--- src/rtl/haar_pkg.sv ---
`default_nettype none
// ---------------------------------------------------------------------------
// haar_pkg : shared types and width helpers for the Haar cascade blocks
// Revision : 1.0
// ---------------------------------------------------------------------------
package haar_pkg;

    typedef enum logic [2:0] {
        ST_IDLE      = 3'd0,
        ST_STAGE_RD  = 3'd1,
        ST_STAGE_LAT = 3'd2,
        ST_ISSUE     = 3'd3,
        ST_DRAIN     = 3'd4,
        ST_EVAL      = 3'd5,
        ST_DONE      = 3'd6
    } state_t;

    // The accumulator must hold 2**ADDR_WIDTH worst-case haar values.
    function automatic int unsigned acc_width(input int unsigned dw, input int unsigned aw);
        return dw + aw;
    endfunction

endpackage
`default_nettype wire

--- src/rtl/haar_stage_controller_if.sv ---
`default_nettype none
// ---------------------------------------------------------------------------
// haar_stage_controller_if : scanner handshake plus stage/feature ROM bus
// Revision : 1.0
// ---------------------------------------------------------------------------
interface haar_stage_controller_if
    import haar_pkg::*;
#(
    parameter int DATA_WIDTH = 8,
    parameter int ADDR_WIDTH = 8,
    parameter int STAGE_AW   = 4,
    parameter int ACC_WIDTH  = acc_width(DATA_WIDTH, ADDR_WIDTH)
);
    logic                  i_start;
    logic                  o_busy;
    logic                  o_done;
    logic                  o_face;
    logic [STAGE_AW-1:0]   o_fail_stage;
    logic [STAGE_AW-1:0]   o_stage_addr;
    logic [ADDR_WIDTH-1:0] i_stage_nfeat;
    logic [ACC_WIDTH-1:0]  i_stage_thr;
    logic [ADDR_WIDTH-1:0] o_feat_addr;
    logic                  o_feat_issue;
    logic [DATA_WIDTH-1:0] i_haarvalue;

    modport master (
        input  i_start, i_stage_nfeat, i_stage_thr, i_haarvalue,
        output o_busy, o_done, o_face, o_fail_stage, o_stage_addr,
               o_feat_addr, o_feat_issue
    );

    modport slave (
        output i_start, i_stage_nfeat, i_stage_thr, i_haarvalue,
        input  o_busy, o_done, o_face, o_fail_stage, o_stage_addr,
               o_feat_addr, o_feat_issue
    );
endinterface
`default_nettype wire

--- src/rtl/haar_valid_delay.sv ---
`default_nettype none
// ---------------------------------------------------------------------------
// haar_valid_delay : FEAT_LAT-deep valid shift register with drain flag
// Revision : 1.0
// ---------------------------------------------------------------------------
module haar_valid_delay #(
    parameter int FEAT_LAT = 5
) (
    input  wire logic clk,
    input  wire logic clear_n,
    input  wire logic in_valid,
    output logic      out_valid,
    output logic      pending
);
    logic [FEAT_LAT-1:0] r_sr;

    generate
        if (FEAT_LAT == 1) begin : g_single
            always_ff @(posedge clk) begin
                if (!clear_n) r_sr <= '0;
                else          r_sr <= in_valid;
            end
        end else begin : g_chain
            always_ff @(posedge clk) begin
                if (!clear_n) r_sr <= '0;
                else          r_sr <= {r_sr[FEAT_LAT-2:0], in_valid};
            end
        end
    endgenerate

    assign out_valid = r_sr[FEAT_LAT-1];
    // Excludes the emitting tap so the drain can end on the last accumulation edge.
    assign pending   = |(r_sr << 1);
endmodule
`default_nettype wire

--- src/rtl/haar_stage_controller.sv ---
`default_nettype none
// ---------------------------------------------------------------------------
// haar_stage_controller : runs one window through the Haar stage cascade
// Revision : 1.0
// ---------------------------------------------------------------------------
module haar_stage_controller
    import haar_pkg::*;
#(
    parameter int DATA_WIDTH = 8,
    parameter int ADDR_WIDTH = 8,
    parameter int STAGE_AW   = 4,
    parameter int NUM_STAGES = 10,
    parameter int FEAT_LAT   = 5,
    parameter int ACC_WIDTH  = acc_width(DATA_WIDTH, ADDR_WIDTH)
) (
    input  wire logic clk,
    input  wire logic reset_n,
    haar_stage_controller_if.master bus
);
    localparam logic [STAGE_AW-1:0] c_last_stage = STAGE_AW'(NUM_STAGES - 1);

    state_t                       r_state;
    logic [STAGE_AW-1:0]          r_stage;
    logic [ADDR_WIDTH-1:0]        r_feat_addr;
    logic [ADDR_WIDTH-1:0]        r_cnt;
    logic signed [ACC_WIDTH-1:0]  r_thr;
    logic signed [ACC_WIDTH-1:0]  r_acc;
    logic                         r_busy;
    logic                         r_done;
    logic                         r_face;
    logic [STAGE_AW-1:0]          r_fail_stage;
    logic                         r_issue;

    logic                         w_valid;
    logic                         w_pending;
    logic                         w_pass;
    logic signed [ACC_WIDTH-1:0]  w_haar_ext;

    haar_valid_delay #(.FEAT_LAT(FEAT_LAT)) u_valid_delay (
        .clk       (clk),
        .clear_n   (reset_n),
        .in_valid  (r_issue),
        .out_valid (w_valid),
        .pending   (w_pending)
    );

    assign w_haar_ext = {{(ACC_WIDTH-DATA_WIDTH){bus.i_haarvalue[DATA_WIDTH-1]}}, bus.i_haarvalue};
    assign w_pass     = (r_acc >= r_thr);

    always_ff @(posedge clk) begin
        if (!reset_n) begin
            r_state      <= ST_IDLE;
            r_stage      <= '0;
            r_feat_addr  <= '0;
            r_cnt        <= '0;
            r_thr        <= '0;
            r_acc        <= '0;
            r_busy       <= 1'b0;
            r_done       <= 1'b0;
            r_face       <= 1'b0;
            r_fail_stage <= '0;
            r_issue      <= 1'b0;
        end else begin
            if (w_valid) r_acc <= r_acc + w_haar_ext;
            r_done <= 1'b0;
            case (r_state)
                ST_IDLE: begin
                    if (bus.i_start) begin
                        r_acc        <= '0;
                        r_stage      <= '0;
                        r_feat_addr  <= '0;
                        r_busy       <= 1'b1;
                        r_face       <= 1'b0;
                        r_fail_stage <= '0;
                        r_state      <= ST_STAGE_RD;
                    end
                end
                ST_STAGE_RD: r_state <= ST_STAGE_LAT;
                ST_STAGE_LAT: begin
                    r_thr <= bus.i_stage_thr;
                    r_cnt <= bus.i_stage_nfeat;
                    r_acc <= '0;
                    if (bus.i_stage_nfeat == '0) begin
                        r_state <= ST_EVAL;
                    end else begin
                        r_issue <= 1'b1;
                        r_state <= ST_ISSUE;
                    end
                end
                ST_ISSUE: begin
                    // Feature address is never rewound between stages.
                    r_feat_addr <= r_feat_addr + ADDR_WIDTH'(1);
                    r_cnt       <= r_cnt - ADDR_WIDTH'(1);
                    if (r_cnt == ADDR_WIDTH'(1)) begin
                        r_issue <= 1'b0;
                        r_state <= ST_DRAIN;
                    end
                end
                ST_DRAIN: begin
                    if (!w_pending) r_state <= ST_EVAL;
                end
                ST_EVAL: begin
                    if (w_pass && (r_stage != c_last_stage)) begin
                        r_stage <= r_stage + STAGE_AW'(1);
                        r_state <= ST_STAGE_RD;
                    end else begin
                        r_face       <= w_pass;
                        r_fail_stage <= r_stage;
                        r_done       <= 1'b1;
                        r_busy       <= 1'b0;
                        r_state      <= ST_DONE;
                    end
                end
                ST_DONE: r_state <= ST_IDLE;
                default: r_state <= ST_IDLE;
            endcase
        end
    end

    assign bus.o_busy       = r_busy;
    assign bus.o_done       = r_done;
    assign bus.o_face       = r_face;
    assign bus.o_fail_stage = r_fail_stage;
    assign bus.o_stage_addr = r_stage;
    assign bus.o_feat_addr  = r_feat_addr;
    assign bus.o_feat_issue = r_issue;
endmodule
`default_nettype wire

--- src/flat_wrapper.sv ---
// flat-port wrapper written by rule: the top's interface ports become plain ports
module haar_stage_controller_flat import haar_pkg::*;
#(
    parameter int DATA_WIDTH = 8,
    parameter int ADDR_WIDTH = 8,
    parameter int STAGE_AW   = 4,
    parameter int NUM_STAGES = 10,
    parameter int FEAT_LAT   = 5,
    parameter int ACC_WIDTH  = acc_width(DATA_WIDTH, ADDR_WIDTH)
)
  (clk, reset_n, bus_i_start, bus_i_stage_nfeat, bus_i_stage_thr, bus_i_haarvalue, bus_o_busy, bus_o_done, bus_o_face, bus_o_fail_stage, bus_o_stage_addr, bus_o_feat_addr, bus_o_feat_issue);
  haar_stage_controller_if #(.DATA_WIDTH(DATA_WIDTH), .ADDR_WIDTH(ADDR_WIDTH), .STAGE_AW(STAGE_AW), .ACC_WIDTH(ACC_WIDTH)) bus_i ();
  input  wire logic clk;
  input  wire logic reset_n;
  input wire logic [$bits(bus_i.i_start)-1:0] bus_i_start;
  input wire logic [$bits(bus_i.i_stage_nfeat)-1:0] bus_i_stage_nfeat;
  input wire logic [$bits(bus_i.i_stage_thr)-1:0] bus_i_stage_thr;
  input wire logic [$bits(bus_i.i_haarvalue)-1:0] bus_i_haarvalue;
  output wire logic [$bits(bus_i.o_busy)-1:0] bus_o_busy;
  output wire logic [$bits(bus_i.o_done)-1:0] bus_o_done;
  output wire logic [$bits(bus_i.o_face)-1:0] bus_o_face;
  output wire logic [$bits(bus_i.o_fail_stage)-1:0] bus_o_fail_stage;
  output wire logic [$bits(bus_i.o_stage_addr)-1:0] bus_o_stage_addr;
  output wire logic [$bits(bus_i.o_feat_addr)-1:0] bus_o_feat_addr;
  output wire logic [$bits(bus_i.o_feat_issue)-1:0] bus_o_feat_issue;
  assign bus_i.i_start = bus_i_start;
  assign bus_i.i_stage_nfeat = bus_i_stage_nfeat;
  assign bus_i.i_stage_thr = bus_i_stage_thr;
  assign bus_i.i_haarvalue = bus_i_haarvalue;
  assign bus_o_busy = bus_i.o_busy;
  assign bus_o_done = bus_i.o_done;
  assign bus_o_face = bus_i.o_face;
  assign bus_o_fail_stage = bus_i.o_fail_stage;
  assign bus_o_stage_addr = bus_i.o_stage_addr;
  assign bus_o_feat_addr = bus_i.o_feat_addr;
  assign bus_o_feat_issue = bus_i.o_feat_issue;
  haar_stage_controller #(.DATA_WIDTH(DATA_WIDTH), .ADDR_WIDTH(ADDR_WIDTH), .STAGE_AW(STAGE_AW), .NUM_STAGES(NUM_STAGES), .FEAT_LAT(FEAT_LAT), .ACC_WIDTH(ACC_WIDTH)) u_core (.clk(clk), .reset_n(reset_n), .bus(bus_i));
endmodule
--- config.mk ---
export PLATFORM = asap7
export DESIGN_NAME = haar_stage_controller_flat
export DESIGN_NICKNAME = d
export VERILOG_FILES = /design/src/rtl/haar_pkg.sv /design/src/rtl/haar_stage_controller_if.sv /design/src/rtl/haar_valid_delay.sv /design/src/rtl/haar_stage_controller.sv /design/src/flat_wrapper.sv
export SDC_FILE = /design/constraint.sdc
export NUM_CORES = 1
export LEC_CHECK = 0
export BUFFER_PORTS_ARGS = -buffer_cell BUFx2_ASAP7_75t_R
export CAP_MARGIN = 20
export CORE_MARGIN = 1
export CORE_UTILIZATION = 30
export CORNER = BC
export DETAILED_ROUTE_END_ITERATION = 8
export PLACE_DENSITY = 0.47
export SETUP_SLACK_MARGIN = 20.0
export SYNTH_ARGS = -nofsm -noshare
export SYNTH_HDL_FRONTEND = slang
export SYNTH_SLANG_ARGS = --single-unit
--- constraint.sdc ---
# times in ps, capacitances in fF
create_clock -name clk -period 480 [get_ports clk]
set_clock_uncertainty 20 [all_clocks]
set_input_delay 24 -clock clk [delete_from_list [all_inputs] [get_ports clk]]
set_output_delay 24 -clock clk [all_outputs]
set_load 2 [all_outputs]
==> metrics.cfg <==
[outcome]
status = finished clean

[clocking]
ctsHoldBuffers = 44
cts_resized = 0
clock_path_buffers = 2
insertion_delay_ps = 47
clkSinkCount = 68
cts_tree = done
cts_max_level = 3
cts_setup_buffers = 0
cts_buffers = 9
ctsRootBufferMaster = BUFx4
path_clk_slew_ps = 17

[yosys]
ys.flop_type = DFFHQNx1
ys_types = 43
synth_area_per_cell_um2 = 0.122
synth_seq_cells = 68
synthArstFlopShare = 0
ys_warn_count = 1
syn_inst = 536
synth_nets = 573
netlist_area_um2 = 65.5
yosysSeqAreaShare = 0.303

[cells_and_area]
fin_area_um2 = 74.9
insertedDiodeCount = 0
drive_above_1_share = 0.396
stdcell_count = 722
final_common_cell = BUFx2
final_core_util = 0.349
fillers = 1075
final_cell_mix = 98 x BUFx2, 68 x INVx1, 68 x DFFHQNx1, 38 x NAND2x1, 36 x OA211x2
final_nets = 647
area_delta_synth_final_pct = 14.4

[drt]
firstDrtPassIters = 3
vias_per_cell = 6.98
drt_iter0_drc = 95
avgRoutedWirePerCell_um = 2.01
postRouteAntennaNets = 0
drc = 0
vias = 5039
drt_wl_total_mm = 1.45

[floorplanning]
die_width_um = 16.8
rows = 54
die_height_um = 16.8
die_area_um2 = 281
ios = 55
initial_core_util = 0.305
core_um2 = 215

[setup_path]
regToRegEndpoint = u_core.r_acc[15]
crit_buf_inv = 2
crit_end = u_core.r_acc[15]
r2r_cells = 11
crit_chain = INVx1 -> NAND2x1 -> FAx1 -> INVx1 -> FAx1 -> MAJx2 -> AOI221x1 -> OR4x1 -> OR3x1 -> NAND3x1 -> AND3x1
max_stage_delay_ps = 41
worst-setup-path-type = register to register
worst_path_max_delay_cell = DFFHQNx1
r2r_setup_slack_ps = 173
critPathMaxFanout = 6
cp-start-kind = register
cp.arrival_ps = 327
worstPathRequired_ps = 500
crit_family = simple AND/OR/NAND/NOR gates
r2r_start = u_core.r_acc[0]
path_depth = 11
setup.worst_path.start = u_core.r_acc[0]
end_kind = register

[sta]
max_freq_ghz = 3.26
fin_crit_sh = 0.640
slew_viol_final = 0
rsz0062_at_grt = no
hold_violations = 0
whs_ps = 2.81
tightest_slew_ps = 146
min_period_ps = 307
max_slew_margin = 0.545
setup_viol = 0
fin_setup_tns_ps = 0

[place]
placed_area_um2 = 69.7
io_buffer_count = 54
dp_hpwl_mm = 1.05
routabilityCongestion = 0.529
dpl.cell_count = 663

[global_routing]
grt_pass1_wl_mm = 2.34
grt_overflow = 0
track_usage = 0.0636
grt_pass1_vias = 4810
grt_max_degree = 44

[power_and_ir_drop]
ir_drop_mv = 2.14
power.leakage_uw = 0.0478
cellPowerDensity_nw_per_um2 = 9060

[job]
drv_cap = 0

[worst_hold_path]
min_path_type = primary input to register

==> stage by stage <==
step	setup slack (ps)	power, uW
after floorplan	186	479
after global placement	175	492
after detailed placement	171	491
after CTS	175	683
after global routing	163	702
final	173	679
==> final cells by class <==
type                    instances  area (um2)  share of cell area
multi-input cells             365        39.8               0.532
clock buffers                  13        1.85              0.0247
inverters                      68        2.97              0.0397
clock inverters                 2       0.146             0.00195
repair buffers                 98        7.14              0.0954
well taps                     108        3.15              0.0420
flip-flops and latches         68        19.8               0.265
==> registers in the layout, indices dropped and copies added, names as in the netlist <==
name and flops:
u_core.bus.o_feat_addr 8, u_core.r_cnt 8, u_core.bus.o_done 1, u_core.bus.o_busy 1, u_core.r_state 3, u_core.bus.o_fail_stage 4
u_core.r_thr 16, u_core.r_acc 16, u_core.bus.o_stage_addr 4, u_core.bus.o_face 1, u_core.bus.o_feat_issue 1, u_core.u_valid_delay.r_sr 5
==> Yosys cell counts (3+ instances only) <==
| cell type | n | share of area |
|---|---|---|
| DFFHQNx1 | 68 | 0.30 |
| INVx1 | 68 | 0.045 |
| NAND2x1 | 38 | 0.051 |
| OA211x2 | 36 | 0.064 |
| AO21x1 | 34 | 0.045 |
| OR3x1 | 34 | 0.045 |
| AND2x2 | 30 | 0.040 |
| AND3x1 | 29 | 0.039 |
| BUFx2 | 28 | 0.031 |
| OA21x2 | 21 | 0.033 |
| OAI21x1 | 18 | 0.032 |
| XNOR2x2 | 13 | 0.032 |
| NOR2x1 | 11 | 0.015 |
| AOI21x1 | 10 | 0.018 |
| OR4x1 | 10 | 0.016 |
| AO22x1 | 7 | 0.014 |
| NOR3x1 | 7 | 0.017 |
| OR2x2 | 6 | 0.0080 |
| AND4x1 | 5 | 0.0078 |
| MAJx2 | 5 | 0.010 |
| OR5x1 | 5 | 0.0089 |
| AND4x2 | 4 | 0.0071 |
| AO221x1 | 4 | 0.0089 |
| AOI211x1 | 4 | 0.011 |
| BUFx6f | 4 | 0.0089 |
| OA31x2 | 4 | 0.013 |
| OAI22x1 | 4 | 0.0089 |
| AND5x1 | 3 | 0.0053 |
| BUFx3 | 3 | 0.0040 |
| NAND3x1 | 3 | 0.0073 |
==> cell families after synthesis <==
family	Yosys count	synth area share
AO/OA/AOI/OAI	156	0.283
XOR/XNOR	16	0.0396
adder cells (fa/ha/maj)	7	0.0162
buffers and inverters	103	0.0895
flip-flops	68	0.303
AND/OR/NAND/NOR	186	0.269
==> metal layers <==
metal  global-route usage  up-vias  share of wire  wire (um)
M4                 0.0168       38          0.052         75
M7                      0        -              0          0
M3                  0.128      173           0.49        715
M2                  0.148     2798           0.43        625
M5                 0.0166        0          0.023         34
M1                      -     2030              -          -
M6                      0        0              0          0
==> worst min-delay path by stage <==
stage	to	from	slack, ps	cells after the start
floorplan	u_core.r_thr[10]	bus_i_stage_thr[10]	15	1
global placement	u_core.u_valid_delay.r_sr[3]	u_core.u_valid_delay.r_sr[2]	17	1
detailed placement	u_core.u_valid_delay.r_sr[2]	u_core.u_valid_delay.r_sr[1]	17	1
CTS	u_core.bus.o_feat_addr[6]	bus_i_start	0.03	4
global route	u_core.bus.o_busy	bus_i_start	0.4	4
finish	u_core.bus.o_busy	bus_i_start	3	4
==> worst register-to-register path, stage delays in order, from the launching register on <==
cell	delay, ps
DFFHQNx1	41
INVx1	13
NAND2x1	10
FAx1	22
INVx1	14
FAx1	26
MAJx2	26
AOI221x1	30
OR4x1	40
OR3x1	27
NAND3x1	14
AND3x1	18
==> power by group <==
group          switching (uW)  internal, uW
combinational             114           105
clock                    82.1           103
sequential               27.1           247
total                     223           455
Power figures use the tool's default switching activity.
